==> config.mk <==
export PLATFORM = asap7
export DESIGN_NAME = fight_round_controller_flat
export DESIGN_NICKNAME = d
export VERILOG_FILES = /design/src/rtl/fight_round_controller_if.sv /design/src/rtl/fight_round_controller.sv /design/src/flat_wrapper.sv
export SDC_FILE = /design/constraint.sdc
export NUM_CORES = 1
export LEC_CHECK = 0
export BUFFER_PORTS_ARGS = -buffer_cell BUFx2_ASAP7_75t_R
export CORE_ASPECT_RATIO = 1.25
export CORE_UTILIZATION = 35
export CORNER = TC
export CTS_BUF_LIST = BUFx16f_ASAP7_75t_R
export DETAILED_ROUTE_END_ITERATION = 7
export GPL_TIMING_DRIVEN = 1
export SYNTH_ARGS = -nofsm -noshare
export SYNTH_HDL_FRONTEND = slang
export SYNTH_SLANG_ARGS = --single-unit
==> constraint.sdc <==
# times in ps, capacitances in fF
create_clock -name clk -period 265 [get_ports clk]
set_input_delay 26.5 -clock clk [delete_from_list [all_inputs] [get_ports clk]]
set_output_delay 26.5 -clock clk [all_outputs]
set_load 1 [all_outputs]
==> src/rtl/fight_round_controller_if.sv <==
// Player action interface between the round controller (master), the
// keypad/decoder front end and the two player FSMs (slave side).
interface fight_round_controller_if;
    logic       p1_valid;
    logic [2:0] p1_action;
    logic       p2_valid;
    logic [2:0] p2_action;
    logic [1:0] health1;
    logic [1:0] health2;
    logic [2:0] action1;
    logic [2:0] action2;
    logic       actionEnable;
    logic       isGameOver;
    logic [1:0] winner;
    logic [7:0] round_count;

    modport master (
        input  p1_valid, p1_action, p2_valid, p2_action, health1, health2,
        output action1, action2, actionEnable, isGameOver, winner, round_count
    );

    modport slave (
        output p1_valid, p1_action, p2_valid, p2_action, health1, health2,
        input  action1, action2, actionEnable, isGameOver, winner, round_count
    );
endinterface

==> src/rtl/fight_round_controller.sv <==
// Collects one action per player per round, strobes actionEnable, then judges health.
// Optional macro ROUND_LIMIT_EN ends the game after MAX_ROUNDS rounds, judged on health.
module fight_round_controller #(
    parameter int EN_CYCLES  = 2,
    parameter int TIMEOUT    = 16,
    parameter int MAX_ROUNDS = 32
) (
    input  logic                      clk,
    input  logic                      reset,
    fight_round_controller_if.master  bus
);

    typedef enum logic [2:0] {COLLECT, ENABLE, RELEASE, CHECK, OVER} state_t;

    localparam logic [2:0] ACT_AWAIT = 3'b010;
    localparam int TW = (TIMEOUT > 1) ? $clog2(TIMEOUT) : 1;
    localparam int EW = (EN_CYCLES > 1) ? $clog2(EN_CYCLES) : 1;
    localparam logic [TW-1:0] TIMER_LAST = TW'((TIMEOUT > 0) ? TIMEOUT - 1 : 0);
    localparam logic [EW-1:0] EN_LAST    = EW'((EN_CYCLES > 0) ? EN_CYCLES - 1 : 0);

    if (EN_CYCLES < 1) begin : g_bad_en_cycles
        $error("EN_CYCLES must be at least 1");
    end
    if (MAX_ROUNDS < 1 || MAX_ROUNDS > 255) begin : g_bad_max_rounds
        $error("MAX_ROUNDS must be in 1..255");
    end

    state_t        state;
    logic          got1, got2;
    logic [TW-1:0] timer;
    logic [EW-1:0] en_cnt;

    logic       h1_alive, h2_alive, missing_valid;
    logic [7:0] rc_next;

    // Wrapped health (e.g. 11 after underflow) still counts as alive.
    assign h1_alive      = (bus.health1 != 2'b00);
    assign h2_alive      = (bus.health2 != 2'b00);
    assign missing_valid = got1 ? bus.p2_valid : bus.p1_valid;
    assign rc_next       = (bus.round_count == 8'hFF) ? bus.round_count : bus.round_count + 8'd1;

    // NOTE: all state and outputs use non-blocking assignments under an async
    // reset so every register updates from pre-edge values and actionEnable
    // drops the moment reset asserts, without waiting for a clock.
    always_ff @(posedge clk or negedge reset) begin
        if (!reset) begin
            state            <= COLLECT;
            got1             <= 1'b0;
            got2             <= 1'b0;
            timer            <= '0;
            en_cnt           <= '0;
            bus.action1      <= ACT_AWAIT;
            bus.action2      <= ACT_AWAIT;
            bus.actionEnable <= 1'b0;
            bus.isGameOver   <= 1'b0;
            bus.winner       <= 2'b00;
            bus.round_count  <= 8'd0;
        end else begin
            case (state)
                COLLECT: begin
                    if (got1 && got2) begin
                        state            <= ENABLE;
                        bus.actionEnable <= 1'b1;
                        en_cnt           <= '0;
                    end else begin
                        if (bus.p1_valid) begin
                            bus.action1 <= bus.p1_action;
                            got1        <= 1'b1;
                        end
                        if (bus.p2_valid) begin
                            bus.action2 <= bus.p2_action;
                            got2        <= 1'b1;
                        end
                        if (!got1 && !got2) begin
                            if (bus.p1_valid || bus.p2_valid) timer <= '0;
                        end else if (TIMEOUT != 0) begin
                            // A late valid from the missing player beats the timeout.
                            if (!missing_valid && timer == TIMER_LAST) begin
                                if (got1) begin
                                    bus.action2 <= ACT_AWAIT;
                                    got2        <= 1'b1;
                                end else begin
                                    bus.action1 <= ACT_AWAIT;
                                    got1        <= 1'b1;
                                end
                                state            <= ENABLE;
                                bus.actionEnable <= 1'b1;
                                en_cnt           <= '0;
                            end else begin
                                timer <= timer + 1'b1;
                            end
                        end
                    end
                end

                ENABLE: begin
                    if (en_cnt == EN_LAST) begin
                        state            <= RELEASE;
                        bus.actionEnable <= 1'b0;
                    end else begin
                        en_cnt <= en_cnt + 1'b1;
                    end
                end

                RELEASE: state <= CHECK;

                CHECK: begin
                    bus.round_count <= rc_next;
                    got1            <= 1'b0;
                    got2            <= 1'b0;
                    timer           <= '0;
                    if (!h1_alive || !h2_alive) begin
                        state          <= OVER;
                        bus.isGameOver <= 1'b1;
                        bus.winner     <= {!h1_alive, !h2_alive};
                    end
`ifdef ROUND_LIMIT_EN
                    else if (rc_next == 8'(MAX_ROUNDS)) begin
                        state          <= OVER;
                        bus.isGameOver <= 1'b1;
                        if (bus.health1 > bus.health2)      bus.winner <= 2'b01;
                        else if (bus.health2 > bus.health1) bus.winner <= 2'b10;
                        else                                bus.winner <= 2'b11;
                    end
`endif
                    else begin
                        state <= COLLECT;
                    end
                end

                OVER: begin
                    bus.actionEnable <= 1'b0;
                    bus.isGameOver   <= 1'b1;
                end

                default: state <= COLLECT;
            endcase
        end
    end

endmodule

==> src/flat_wrapper.sv <==
// flat-port wrapper written by rule: the top's interface ports become plain ports
module fight_round_controller_flat 
#(
    parameter int EN_CYCLES  = 2,
    parameter int TIMEOUT    = 16,
    parameter int MAX_ROUNDS = 32
)
  (clk, reset, bus_p1_valid, bus_p1_action, bus_p2_valid, bus_p2_action, bus_health1, bus_health2, bus_action1, bus_action2, bus_actionEnable, bus_isGameOver, bus_winner, bus_round_count);
  fight_round_controller_if bus_i ();
  input  logic clk;
  input  logic reset;
  input wire logic [$bits(bus_i.p1_valid)-1:0] bus_p1_valid;
  input wire logic [$bits(bus_i.p1_action)-1:0] bus_p1_action;
  input wire logic [$bits(bus_i.p2_valid)-1:0] bus_p2_valid;
  input wire logic [$bits(bus_i.p2_action)-1:0] bus_p2_action;
  input wire logic [$bits(bus_i.health1)-1:0] bus_health1;
  input wire logic [$bits(bus_i.health2)-1:0] bus_health2;
  output wire logic [$bits(bus_i.action1)-1:0] bus_action1;
  output wire logic [$bits(bus_i.action2)-1:0] bus_action2;
  output wire logic [$bits(bus_i.actionEnable)-1:0] bus_actionEnable;
  output wire logic [$bits(bus_i.isGameOver)-1:0] bus_isGameOver;
  output wire logic [$bits(bus_i.winner)-1:0] bus_winner;
  output wire logic [$bits(bus_i.round_count)-1:0] bus_round_count;
  assign bus_i.p1_valid = bus_p1_valid;
  assign bus_i.p1_action = bus_p1_action;
  assign bus_i.p2_valid = bus_p2_valid;
  assign bus_i.p2_action = bus_p2_action;
  assign bus_i.health1 = bus_health1;
  assign bus_i.health2 = bus_health2;
  assign bus_action1 = bus_i.action1;
  assign bus_action2 = bus_i.action2;
  assign bus_actionEnable = bus_i.actionEnable;
  assign bus_isGameOver = bus_i.isGameOver;
  assign bus_winner = bus_i.winner;
  assign bus_round_count = bus_i.round_count;
  fight_round_controller #(.EN_CYCLES(EN_CYCLES), .TIMEOUT(TIMEOUT), .MAX_ROUNDS(MAX_ROUNDS)) u_core (.clk(clk), .reset(reset), .bus(bus_i));
endmodule
After elaboration in Yosys (flattened, before gate mapping)
Cells that the tools add are included.

operators by class
  add/sub/neg operators = 3
  divide/modulo/power cells = 0
  bitwise operators = 3
  magnitude comparators = 0
  $mul = 0
  shifts and indexed selects = 0
  equality and inequality tests = 13
  muxes and demuxes = 44
  reductions and logical operators = 26

operators with widths
  cell                 count
  $mux 3               13
  $mux 1               20
  $mux 4               4
  $pmux 3 s5           1
  $reduce_and 4->1     3
  $reduce_and 2->1     5
  $reduce_bool 2->1    5
  $add 8x1->8 const B  1
  $eq 8x8->1 const B   1
  $pmux 1 s2           4
  $pmux 4 s2           1
  $eq 3x2->1 const B   2
  $ne 3x2->1 const B   2
  $logic_not 1->1      5
  $add 4x1->4 const B  1
  $eq 4x4->1 const B   1
  $ne 2x1->1 const B   2
  $eq 3x1->1 const B   1
  $eq 3x3->1 const B   1
  $logic_and 1x1->1    3
  $logic_not 3->1      1
  $ne 3x1->1 const B   1
  $ne 3x3->1 const B   1
  $not 1->1            3
  6 further kinds      7

word-level totals
  word-level logic and storage cells = 100
  input bits = 14
  bits in latches = 0
  memory bits (writable) = 0
  ROM bits = 0
  memories = 0
  bits in registers = 28

Logic depth before layout (Yosys ltp)
Gate-level depths: netlist of the first run.

  word-level depth = 7
  mapped depth = 7
  mapped depth without buffers = 5

Worst setup path before layout of the first run
Ideal clock, no wire load.

  path kind = reg-to-reg
  from = register u_core.timer[0]
  to = register u_core.timer[1]
  data required time = 243.5 ps
  setup time = 21.5 ps
  arrival time = 236.8 ps
  path buffers = 1
  clock period less this slack = 258.3 ps
  setup slack = 6.7 ps
  cell stages (with the launch flop) = 7
  path through = DFFASRHQNx1 OR4x1 AO211x2 OA211x2 BUFx6f OAI21x1 AO32x1

on the way
  word-level cells in the longest chain between the ends = 5

ends and longest elaborated chain
  item                      line                          RTL
  start: declaration        fight_round_controller.sv:30  logic [TW-1:0] timer;
  start signal: assignment  fight_round_controller.sv:90  timer <= timer + 1'b1;
  $add 4x1->4               fight_round_controller.sv:90
  $mux 4                    fight_round_controller.sv:78  if (!missing_valid && timer == TIMER_LAST) begin
  $mux 4                    fight_round_controller.sv:74  if (!got1 && !got2) begin
  $mux 4                    fight_round_controller.sv:61  if (got1 && got2) begin
  $pmux 4 s2                fight_round_controller.sv:59  case (state)

Parallel ways exist; a longest one is shown, timed or not. The select of a mux whose other input is x is not followed.
A chain may end at the register's enable or synchronous reset.

Worst setup path in the final report of the first run
  from = register u_core.state[1]
  to = register u_core.timer[2]

on the way
  word-level cells in the longest chain between the ends = 3

ends and longest elaborated chain
  item                                                  line                          RTL
  start: declaration                                    fight_round_controller.sv:28  state_t state;
  start signal: assignment                              fight_round_controller.sv:47  state <= COLLECT;
  start signal: assignment                              fight_round_controller.sv:62  state <= ENABLE;
  start signal: assignment                              fight_round_controller.sv:86  state <= ENABLE;
  $logic_not 3->1 / $eq 3x2->1 (equally long branches)  fight_round_controller.sv:59
  $ne 3x3->1 (no line) (tied with other cells)          --
  $reduce_and 4->1 (no line)                            --

Parallel ways exist; a longest one is shown, timed or not.

==> impl_metrics.csv, run 1 <==
group,metric,value,unit
final_layout,finish.net_count,243,
final_layout,fill_cell_instance_count_of_the_final_layout,364,
cts,cts.hold.buffers_added,0,
critical_path,worstPathMaxFanout,6,
global_routing,use_m4,1.52,%
global_routing,aggregate_global_routing_overflow,0,
timing,min_period_over_period,98.1,%
job,max_cap_violations,0,
placement,dpl_worst_slack,8.07,ps
power,power_density,7430,mW/mm^2
cts,tritoncts,"built",
routing,avgViaCountPerCell,5.37,
cts,worstSkewPairLatency,38,ps
status,outcome,"complete, no violations",
routing,first_pass_iters,3,
final_layout,final_util,47.6,%
logic_synthesis,synth_compound_gate_area_share,18.4,%
cts,clk_transition_reported_paths,13,ps
critical_path,worst_setup_path_class,"register to register",
routing,postRouteWirelength,379,um
power,p_clk_share,57.6,%
logic_synthesis,post_synth_and_or_nand_nor_area_fraction,20.7,%
power,max-vdd-ir-drop,3.23,mV
routing,first_iter_violations,31,
cts,cts-htree-levels,1,
logic_synthesis,synth-seq-area-share,47.5,%
hold_path,hold_path_class,"input pin to async pin",
timing,rsz0062_at_grt,"false",
routing,num_vias,1567,
critical_path,setup.worst_path.start_class,"register",
cts,post-cts-setup-buffers,0,
floorplan,total_die_area,100,um^2
floorplan,floorplan.initialDensity,36.6,%
global_routing,grtUsageTotal,4.84,%
final_layout,layout.cells.most_common,"INVx1_ASAP7_75t_R",
cts,cts.sinks,28,
timing,holdWs,7.79,ps
critical_path,timing.critical_path.arrival,291,ps
global_routing,grt_pass1_wl,651,um
logic_synthesis,xor_and_xnor_fraction_of_the_mapped_netlist_area,2.93,%
floorplan,io_pins,32,
final_layout,area_growth,30.0,%
critical_path,required,296,ps
final_layout,ant_cells,0,
placement,dp.final_hpwl,309,um
floorplan,core_area,61.1,um^2
power,switching_power,0.0000533,W
timing,finalSetupViolations,0,
placement,globalplace.congestion,0.522,
power,proportion_of_power_drawn_by_flip_flops_and_latches,36.5,%
floorplan,dieHeight,10.9,um
logic_synthesis,syn_inst_count,160,
global_routing,number_of_global_route_vias_before_repair,1505,
logic_synthesis,synth_warn,1,
power,sw_frac_of_total,24.7,%
global_routing,grt_use_m3,9.67,%
cts,cts_buffer_count,3,
global_routing,gr-max-usage-layer,"M2",
timing,relSlewSlack,58.5,%
timing,final_critical_period,260,ps
power,power.internal,0.000163,W
logic_synthesis,share_of_yosys_cell_area_claimed_by_the_top_area_cell_type,47.5,%
routing,drtAntennaViolNets,0,
floorplan,rows,32,
final_layout,layout-drive-gt1-share,34.6,%
cts,clk_root_buffer_cell,"BUFx16f_ASAP7_75t_R",
logic_synthesis,synth_cell_area,22.4,um^2
timing,final_max_slew_viol_count,0,
final_layout,most-common-layout-cells,"32 x INVx1_ASAP7_75t_R, 31 x BUFx2_ASAP7_75t_R, 28 x DFFASRHQNx1_ASAP7_75t_R, 28 x TIEHIx1_ASAP7_75t_R, 13 x BUFx3_ASAP7_75t_R",
timing,setup-tns-final,0,ps
logic_synthesis,synth_fa_ha_area_share,0.587,%
timing,fmax,3840,MHz
cts,number_of_resized_instances_in_the_post_cts_repair_step,0,
timing,timing.final.hold_violations,0,
routing,drc,0,
final_layout,final-seq-area,10.6,um^2
logic_synthesis,synth_unique_cells,28,
logic_synthesis,dominantRegCellSynth,"DFFASRHQNx1_ASAP7_75t_R",
logic_synthesis,dominant_combinational_cell_family_by_area_after_synthesis,"simple AND/OR/NAND/NOR gates",
placement,numPortBuffers,31,
timing,skew,2.14,ps
final_layout,multiInputGateArea,9.55,um^2
power,combinational_group_share_of_total_power,5.9,%
logic_synthesis,fraction_of_synthesis_flops_using_an_asynchronous_set_or_reset_pin,100,%
floorplan,die_width,9.15,um
logic_synthesis,biggest_area_consumer_among_synthesized_cells,"DFFASRHQNx1_ASAP7_75t_R",
logic_synthesis,synth.avg_cell_area,0.140,um^2
logic_synthesis,yosys_register_bits,28,
power,cellLeakagePower,24.5,nW
timing,timing_worst_slew_pin_value,133,ps
routing,avgRoutedWirePerCell,1.30,um
global_routing,pin_count_of_the_biggest_net_entering_global_routing,29,
critical_path,worstSetupEndpointType,"register",
cts,clock_tree.buffer_depth,2,
logic_synthesis,biggest_area_contributors_in_the_synthesized_netlist,"DFFASRHQNx1_ASAP7_75t_R 47%, INVx1_ASAP7_75t_R 6.3%, OAI21x1_ASAP7_75t_R 4.2%",
global_routing,grtUsagem2,10.2,%
timing,layout_setup_ws,4.91,ps
-- worst max-delay path: stages (launching register included) --
cell                     delay (ps)
DFFASRHQNx1_ASAP7_75t_R          69
BUFx3_ASAP7_75t_R                27
NAND3x1_ASAP7_75t_R              13
OR4x1_ASAP7_75t_R                40
OA211x2_ASAP7_75t_R              50
AND2x4_ASAP7_75t_R               28
AO22x2_ASAP7_75t_R               26
-- routing by layer --
layer	vias up	share of wire (%)	wire length, um
M2	852	38	145
M6	0	0	0
M3	63	50	190
M1	627	-	-
M5	0	5.5	21
M7	-	0	0
M4	25	5.8	22
-- cell type report --
class	count	share of cell area [%]
Sequential cell	28	36.5
Multi-Input combinational cell	92	32.8
Timing Repair Buffer	44	11.7
Tap cell	64	6.42
Inverter	32	4.81
Tie cell	28	4.21
Clock buffer	3	3.31
Clock inverter	1	0.201
-- flip-flops by register name, summed over array words and instances (netlist names) --
name,flops
u_core.bus.action1,3
u_core.got2,1
u_core.en_cnt,1
u_core.bus.winner,2
u_core.bus.isGameOver,1
u_core.bus.actionEnable,1
u_core.bus.round_count,8
u_core.timer,4
u_core.got1,1
u_core.bus.action2,3
u_core.state,3
-- Yosys cell counts (all sizes together), types with 5 or more instances --
| master | count |
|---|---|
| OAI21 | 8 |
| BUF | 7 |
| OR3 | 5 |
| NAND2 | 10 |
| AND3 | 7 |
| INV | 32 |
| OA21 | 7 |
| NOR2 | 7 |
| DFFASRHQN | 28 |
| OR4 | 5 |
| AND2 | 9 |
| AO21 | 9 |
-- per-stage QoR --
step	power [W]	std cells	cell area, um^2
global placement	0.0000933	288	28.1
finish	0.000216	292	29.1
global route	0.000221	292	29.1
CTS	0.000217	292	29.1
floorplan	0.0000862	187	23.5
detailed placement	0.0000933	288	28.1
-- power groups by stage --
stage | Combinational, W | Clock (W) | Sequential [W]
finish | 0.0000128 | 0.000124 | 0.0000788
global route | 0.0000139 | 0.000129 | 0.0000787
CTS | 0.0000128 | 0.000126 | 0.0000788
detailed placement | 0.0000128 | 0 | 0.0000804
global placement | 0.0000128 | 0 | 0.0000804
floorplan | 0.00000582 | 0 | 0.0000804
-- cell families (layout without fill, tap and decap cells) --
family          after synthesis  after routing
compound gates               37             37
xor+xnor                      4              4
fa+ha+maj                     1              1
buf+inv                      39             80
flops                        28             28
other cells                   1             28
simple gates                 50             50
-- final timing paths --
check	start	end	slack, ps	depth (start not counted)
worst max-delay path	u_core.state[1]$_DFFE_PN0P_	u_core.timer[2]$_DFFE_PN0P_	5	6
worst min-delay path	reset	u_core.timer[2]$_DFFE_PN0P_	8	1
worst max register to register	u_core.state[1]$_DFFE_PN0P_	u_core.timer[2]$_DFFE_PN0P_	5	6
worst min register to register	u_core.bus.winner[1]$_DFFE_PN0P_	u_core.bus.winner[1]$_DFFE_PN0P_	56	1
max in group asynchronous	reset	u_core.bus.action1[1]$_DFFE_PN1P_	194	1
min in group clk	bus_p2_action[2]	u_core.bus.action2[2]$_DFFE_PN0P_	14	2
Note: power is estimated with default switching activity, not from simulation.
==> run 2: changes to the inputs <==
--- a/config.mk
+++ b/config.mk
@@ -5,6 +5,7 @@
 export SDC_FILE = /design/constraint.sdc
 export NUM_CORES = 1
 export LEC_CHECK = 0
+export ABC_AREA = 1
 export BUFFER_PORTS_ARGS = -buffer_cell BUFx2_ASAP7_75t_R
 export CORE_ASPECT_RATIO = 1.25
 export CORE_UTILIZATION = 35
==> run 2 against run 1 <==
Effect of this change: power grew to 3.7 times the previous value; clock skew shrank 0.13 ps; maximum frequency grew 4.1%; global-route usage grew 0.26 points; design area grew 17%; via count grew 14%; flip-flop and latch count is the same; worst hold slack gained 1.7 ps; sequential share of layout area shrank 5.2 points; non-clock buffer count shrank 4; critical path depth grew 1; largest power group is now combinational logic.
==> impl_metrics.csv, run 2 <==
group,metric,value,unit
critical_path,timing.critical_path.arrival,269,ps
final_layout,layout.cells.most_common,"BUFx2_ASAP7_75t_R",
final_layout,finish.net_count,290,
logic_synthesis,synth_unique_cells,26,
power,proportion_of_power_drawn_by_flip_flops_and_latches,28.0,%
timing,final_critical_period,250,ps
routing,num_vias,1794,
job,max_cap_violations,0,
timing,timing_worst_slew_pin_value,130,ps
hold_path,hold_path_class,"input pin to register",
power,p_clk_share,15.6,%
routing,postRouteWirelength,458,um
logic_synthesis,synth_warn,1,
placement,dp.final_hpwl,367,um
power,max-vdd-ir-drop,5.46,mV
cts,tritoncts,"built",
cts,worstSkewPairLatency,37,ps
final_layout,largest_reg_flops,8,
placement,globalplace.congestion,0.531,
final_layout,largest_register,"u_core.bus.round_count",
final_layout,layout-drive-gt1-share,31.6,%
final_layout,layout_top_registers,"u_core.bus.round_count (8), u_core.timer (4)",
critical_path,worst_setup_path_class,"register to register",
routing,first_iter_violations,36,
logic_synthesis,synth.most_common_cell,"NAND2x1_ASAP7_75t_R",
timing,skew,2.01,ps
final_layout,most-common-layout-cells,"31 x BUFx2_ASAP7_75t_R, 30 x NAND2x1_ASAP7_75t_R, 28 x INVx1_ASAP7_75t_R, 28 x DFFASRHQNx1_ASAP7_75t_R, 28 x TIEHIx1_ASAP7_75t_R",
timing,finalSetupViolations,0,
power,power_density,23600,mW/mm^2
cts,cts.sinks,28,
power,power.internal,0.000462,W
critical_path,cell_by_cell_trace_of_the_critical_path,"NAND2x2 -> NOR2x2 -> NAND2x2 -> NAND2x2 -> NAND2x2 -> OAI21x1 -> NAND2x2",
routing,avgRoutedWirePerCell,1.33,um
cts,number_of_resized_instances_in_the_post_cts_repair_step,0,
timing,fmax,4000,MHz
cts,cts-htree-levels,1,
critical_path,required,284,ps
cts,clk_root_buffer_cell,"BUFx16f_ASAP7_75t_R",
logic_synthesis,yosys_register_bits,28,
logic_synthesis,share_of_yosys_cell_area_claimed_by_the_top_area_cell_type,39.5,%
cts,cts.hold.buffers_added,0,
global_routing,pin_count_of_the_biggest_net_entering_global_routing,29,
critical_path,worstSetupEndpointType,"register",
critical_path,critPathBufInv,0,
floorplan,total_die_area,116,um^2
floorplan,io_pins,32,
power,combinational_group_share_of_total_power,56.4,%
logic_synthesis,biggest_area_consumer_among_synthesized_cells,"DFFASRHQNx1_ASAP7_75t_R",
timing,min_period_over_period,94.3,%
logic_synthesis,synth.avg_cell_area,0.130,um^2
timing,final_max_slew_viol_count,0,
final_layout,final-seq-area,10.6,um^2
logic_synthesis,syn_inst_count,206,
final_layout,area_growth,26.3,%
cts,cts_buffer_count,3,
critical_path,worstPathMaxFanout,5,
logic_synthesis,biggest_area_contributors_in_the_synthesized_netlist,"DFFASRHQNx1_ASAP7_75t_R 40%, NAND2x1_ASAP7_75t_R 9.8%, NOR2x1_ASAP7_75t_R 8.5%",
timing,rsz0062_at_grt,"false",
cts,clock_tree.buffer_depth,2,
logic_synthesis,synth_cell_area,26.9,um^2
logic_synthesis,synth-seq-area-share,39.5,%
global_routing,grtUsageTotal,5.10,%
routing,avgViaCountPerCell,5.20,
placement,numPortBuffers,31,
floorplan,die_width,9.84,um
final_layout,multiInputGateArea,14.3,um^2
logic_synthesis,dominantRegCellSynth,"DFFASRHQNx1_ASAP7_75t_R",
critical_path,slowest_stage_delay_on_critical_path,80,ps
timing,relSlewSlack,59.3,%
global_routing,number_of_global_route_vias_before_repair,1738,
timing,timing.final.hold_violations,0,
power,switching_power,0.000340,W
critical_path,crit_family,"simple AND/OR/NAND/NOR gates",
floorplan,dieHeight,11.8,um
routing,first_pass_iters,3,
final_layout,ant_cells,0,
critical_path,setup.worst_path.start_class,"register",
floorplan,rows,35,
global_routing,grt_pass1_wl,781,um
global_routing,aggregate_global_routing_overflow,0,
power,cellLeakagePower,23.3,nW
power,sw_frac_of_total,42.4,%
routing,drtAntennaViolNets,0,
timing,setup-tns-final,0,ps
status,outcome,"complete, no violations",
logic_synthesis,fraction_of_synthesis_flops_using_an_asynchronous_set_or_reset_pin,100,%
final_layout,fill_cell_instance_count_of_the_final_layout,409,
logic_synthesis,synth_top_cells_by_count,"30 x NAND2x1_ASAP7_75t_R, 28 x DFFASRHQNx1_ASAP7_75t_R, 28 x INVx1_ASAP7_75t_R",
floorplan,floorplan.initialDensity,36.6,%
floorplan,core_area,73.5,um^2
critical_path,cp_slowest_cell,"DFFASRHQNx1_ASAP7_75t_R",
critical_path,critical-path-top-cell-by-count,"NAND2x2_ASAP7_75t_R",
final_layout,final_util,46.2,%
routing,drc,0,
cts,clk_transition_reported_paths,13,ps
-- run 2: changes by cell type after synthesis, moves of 6 or more --
| cell | previous run | this run |
|---|---|---|
| NAND2x1_ASAP7_75t_R | 10 | 30 |
| NOR2x1_ASAP7_75t_R | 7 | 26 |
| NAND2x2_ASAP7_75t_R | 0 | 9 |
| AOI21x1_ASAP7_75t_R | 2 | 9 |
| OAI21x1_ASAP7_75t_R | 8 | 15 |
| INVx2_ASAP7_75t_R | 0 | 6 |
-- run 2: final timing paths --
path	slack, ps	end	cells after the start	from
worst max register to register	15	u_core.timer[0]$_DFFE_PN0P_	7	u_core.state[0]$_DFFE_PN0P_
worst min register to register	62	u_core.bus.round_count[2]$_DFFE_PN0P_	1	u_core.bus.round_count[2]$_DFFE_PN0P_
max in group asynchronous	195	u_core.bus.action1[1]$_DFFE_PN1P_	1	reset
min in group asynchronous	10	u_core.bus.action2[2]$_DFFE_PN0P_	1	reset
worst max-delay path	15	u_core.timer[0]$_DFFE_PN0P_	7	u_core.state[0]$_DFFE_PN0P_
worst min-delay path	9	u_core.bus.action2[1]$_DFFE_PN1P_	3	bus_p2_action[1]
-- run 2: repair_timing --
action | 4_1_cts | 5_1_grt
endpoints found under the hold margin | 0 | 0
endpoints found under the setup margin | 0 | 4
setup buffers | 0 | 4
-- run 2: worst reg2reg max path, stage by stage, from the launching register on --
cell and delay (ps):
DFFASRHQNx1_ASAP7_75t_R 80, NAND2x2_ASAP7_75t_R 32, NOR2x2_ASAP7_75t_R 24, NAND2x2_ASAP7_75t_R 27, NAND2x2_ASAP7_75t_R 17, NAND2x2_ASAP7_75t_R 20
OAI21x1_ASAP7_75t_R 18, NAND2x2_ASAP7_75t_R 15
-- run 2: layer usage --
layer / vias to the layer above / GRT usage, % / wire [um]
M1: 749 / - / -
M2: 991 / 11.5 / 196
M3: 47 / 10.4 / 222
M4: 7 / 1.90 / 31
M5: 0 / 0.987 / 7
M6: 0 / 0 / 0
M7: - / 0 / 0
-- run 2: power groups by stage --
stage / Sequential (W) / Combinational (W) / Clock, W
4_1_cts: 0.000227 / 0.000443 / 0.000127
5_1_grt: 0.000229 / 0.000480 / 0.000131
2_1_floorplan: 0.000221 / 0.000371 / 0
6_report: 0.000225 / 0.000453 / 0.000125
3_5_place_dp: 0.000229 / 0.000441 / 0
3_3_place_gp: 0.000228 / 0.000440 / 0
-- run 2: logic make-up after synthesis --
group,after synthesis,synth area share (%)
simple gates,92,33.3
compound gates,44,17.6
xor+xnor,4,2.39
buf+inv,37,7.11
other cells,1,0.163
flops,28,39.5
-- run 2: through the flow --
stage / std cells / hold WS (ps) / power, W / setup slack, ps / cell area, um^2
6_report: 345 / 9.46 / 0.000802 / 15.1 / 33.9
5_1_grt: 345 / 9.64 / 0.000840 / 4.39 / 33.9
4_1_cts: 341 / 8.62 / 0.000797 / 5.75 / 33.6
3_5_place_dp: 337 / 50.6 / 0.000670 / 5.33 / 32.6
3_3_place_gp: 337 / 50.4 / 0.000668 / 8.21 / 32.6
2_1_floorplan: 233 / -0.168 / 0.000592 / 14.9 / 28.1
-- run 2: area by class of cell --
type | instances | share of cell area (%)
clock inverter | 1 | 0.172
multi-input combinational | 140 | 42.2
tap | 70 | 6.02
tie | 28 | 3.61
inverter | 35 | 4.94
timing repair buffer | 40 | 8.98
sequential | 28 | 31.3
clock buffer | 3 | 2.84
==> run 3: changes to the inputs <==
--- a/config.mk
+++ b/config.mk
@@ -13,6 +13,7 @@
 export CTS_BUF_LIST = BUFx16f_ASAP7_75t_R
 export DETAILED_ROUTE_END_ITERATION = 7
 export GPL_TIMING_DRIVEN = 1
+export PLACE_DENSITY = 0.65
 export SYNTH_ARGS = -nofsm -noshare
 export SYNTH_HDL_FRONTEND = slang
 export SYNTH_SLANG_ARGS = --single-unit
==> constraint.sdc (replaced) <==
# times in ps, capacitances in fF
create_clock -name clk -period 275 [get_ports clk]
set_input_delay 27.5 -clock clk [delete_from_list [all_inputs] [get_ports clk]]
set_output_delay 27.5 -clock clk [all_outputs]
set_load 1 [all_outputs]
==> run 3 against run 2 <==
Effect of this change: wire length down 4.1%; highest routed layer unchanged; register-to-register slack worse by 5 ps; non-clock buffer count fell by 8; core utilization fell by 1.0 points.
==> impl_metrics.csv, run 3 (synthesized netlist as in run 2, its figures left out) <==
group,metric,value,unit
floorplan,dieHeight,11.8,um
hold_path,hold_start,"bus_p2_action[1]",
cts,cts.sinks,28,
power,switching_power,0.000321,W
power,cellLeakagePower,22.3,nW
timing,final_max_slew_viol_count,0,
global_routing,pin_count_of_the_biggest_net_entering_global_routing,29,
floorplan,die_width,9.84,um
routing,avgRoutedWirePerCell,1.31,um
final_layout,final_util,45.1,%
timing,skew,1.94,ps
critical_path,required,294,ps
critical_path,worstSetupEndpointType,"register",
final_layout,most-common-layout-cells,"31 x BUFx2_ASAP7_75t_R, 30 x NAND2x1_ASAP7_75t_R, 28 x INVx1_ASAP7_75t_R, 28 x DFFASRHQNx1_ASAP7_75t_R, 28 x TIEHIx1_ASAP7_75t_R",
floorplan,total_die_area,116,um^2
global_routing,number_of_global_route_vias_before_repair,1684,
timing,min_period_over_period,96.4,%
power,proportion_of_power_drawn_by_flip_flops_and_latches,29.6,%
hold_path,end_point_of_the_worst_hold_path,"u_core.bus.action2[1]$_DFFE_PN1P_",
power,power_density,22400,mW/mm^2
routing,postRouteWirelength,439,um
critical_path,setup.worst_path.start_class,"register",
final_layout,layout_top_registers,"u_core.bus.round_count (8), u_core.timer (4)",
cts,worstSkewPairLatency,37,ps
timing,relSlewSlack,60.1,%
routing,avgViaCountPerCell,5.33,
floorplan,core_area,73.5,um^2
global_routing,grtUsageTotal,4.70,%
placement,globalplace.congestion,0.539,
global_routing,aggregate_global_routing_overflow,0,
timing,rsz0062_at_grt,"false",
power,power.internal,0.000423,W
cts,cts_buffer_count,3,
critical_path,worstPathMaxFanout,8,
critical_path,worst-r2r-cell-count,7,
final_layout,layout.cells.most_common,"BUFx2_ASAP7_75t_R",
cts,cts.hold.buffers_added,0,
critical_path,critPathBufInv,0,
critical_path,timing.critical_path.arrival,284,ps
final_layout,area_growth,23.4,%
critical_path,cell_by_cell_trace_of_the_critical_path,"NAND2x2 -> NOR2x2 -> NAND2x2 -> NAND2x2 -> NAND2x2 -> OAI21x1 -> NAND2x2",
floorplan,io_pins,32,
power,max-vdd-ir-drop,4.65,mV
status,outcome,"complete, no violations",
timing,finalSetupViolations,0,
cts,cts-htree-levels,1,
floorplan,rows,35,
final_layout,finish.net_count,282,
critical_path,critical-path-top-cell-by-count,"NAND2x2_ASAP7_75t_R",
routing,num_vias,1790,
placement,dp.final_hpwl,348,um
timing,fmax,3770,MHz
power,combinational_group_share_of_total_power,54.6,%
cts,number_of_resized_instances_in_the_post_cts_repair_step,0,
cts,clk_root_buffer_cell,"BUFx16f_ASAP7_75t_R",
final_layout,fill_cell_instance_count_of_the_final_layout,396,
power,p_clk_share,15.8,%
placement,numPortBuffers,31,
timing,setup-tns-final,0,ps
timing,final_critical_period,265,ps
hold_path,whs_path_depth,3,
cts,clock_tree.buffer_depth,2,
timing,timing_worst_slew_pin_value,128,ps
routing,first_iter_violations,45,
cts,clk_transition_reported_paths,12,ps
final_layout,layout-drive-gt1-share,29.3,%
floorplan,floorplan.initialDensity,36.6,%
power,sw_frac_of_total,43.1,%
critical_path,crit_family,"simple AND/OR/NAND/NOR gates",
routing,drtAntennaViolNets,0,
hold_path,hold_path_class,"input pin to register",
critical_path,setup.reg_to_reg.worst_slack,10,ps
timing,timing.final.hold_violations,0,
job,max_cap_violations,0,
routing,drc,0,
critical_path,timing.rr.start,"u_core.state[0]$_DFFE_PN0P_",
critical_path,slowest_stage_delay_on_critical_path,82,ps
final_layout,largest_register,"u_core.bus.round_count",
final_layout,ant_cells,0,
critical_path,r2r_path_end,"u_core.timer[2]$_DFFE_PN0P_",
critical_path,cp_slowest_cell,"DFFASRHQNx1_ASAP7_75t_R",
routing,first_pass_iters,2,
global_routing,grt_pass1_wl,726,um
critical_path,worst_setup_path_class,"register to register",
cts,tritoncts,"built",
final_layout,largest_reg_flops,8,
cts,post-cts-setup-buffers,0,
run 3: cell types whose count changed in the layout (fill, tap and decap cells not counted), sizes merged:
cell  before  now
BUF       43   35
INV       36   35
run 3: how the worst max path moves through the flow:
stage | startpoint | end | depth (start not counted) | slack [ps]
after floorplan | u_core.state[0]$_DFFE_PN0P_ | u_core.timer[0]$_DFFE_PN0P_ | 7 | 25
after global placement | u_core.state[0]$_DFFE_PN0P_ | u_core.timer[0]$_DFFE_PN0P_ | 7 | 15
after detailed placement | u_core.state[0]$_DFFE_PN0P_ | u_core.timer[0]$_DFFE_PN0P_ | 7 | 9
after CTS | u_core.state[0]$_DFFE_PN0P_ | u_core.timer[0]$_DFFE_PN0P_ | 7 | 11
after global routing | u_core.state[0]$_DFFE_PN0P_ | u_core.timer[0]$_DFFE_PN0P_ | 7 | 3
final | u_core.state[0]$_DFFE_PN0P_ | u_core.timer[2]$_DFFE_PN0P_ | 7 | 10
run 3: worst reg2reg max path, stage by stage, from the launching register on:
cell and delay [ps]:
DFFASRHQNx1_ASAP7_75t_R 82, NAND2x2_ASAP7_75t_R 33, NOR2x2_ASAP7_75t_R 27, NAND2x2_ASAP7_75t_R 32, NAND2x2_ASAP7_75t_R 20, NAND2x2_ASAP7_75t_R 21
OAI21x1_ASAP7_75t_R 17, NAND2x2_ASAP7_75t_R 15
run 3: layout make-up:
cell class              count  area (um^2)  area share [%]
well taps                  70         2.04            6.15
flip-flops and latches     28         10.6            32.0
tie cells                  28         1.22            3.69
clock buffers               3        0.962            2.90
inverters                  35         1.68            5.05
repair buffers             32         2.35            7.08
multi-input cells         140         14.3            43.1
run 3: per-layer routing:
layer	global-route usage (%)	wire, um	vias up	share of wire, %
M1	-	-	732	-
M2	10.4	191	992	44
M3	9.61	206	59	47
M4	1.94	35	7	8.0
M5	0.878	6	0	1.4
M6	0	0	0	0
M7	0	0	-	0
run 3: through the flow:
step           worst slack [ps]  cell area [um^2]  power, W  std cells  hold WS [ps]
2_1_floorplan              24.9              28.1  0.000571        233         0.832
3_3_place_gp               14.8              32.2  0.000630        333          51.4
3_5_place_dp               9.19              32.2  0.000632        333          51.2
4_1_cts                    11.1              33.2  0.000750        336          10.2
5_1_grt                    2.80              33.2  0.000775        336          11.3
6_report                   9.84              33.2  0.000744        336          10.7
run 3: power by group through the flow:
| stage | Sequential (W) | Clock [W] | Combinational, W |
|---|---|---|---|
| 2_1_floorplan | 0.000213 | 0 | 0.000358 |
| 3_3_place_gp | 0.000223 | 0 | 0.000407 |
| 3_5_place_dp | 0.000224 | 0 | 0.000409 |
| 4_1_cts | 0.000221 | 0.000119 | 0.000410 |
| 5_1_grt | 0.000224 | 0.000122 | 0.000428 |
| 6_report | 0.000220 | 0.000118 | 0.000406 |
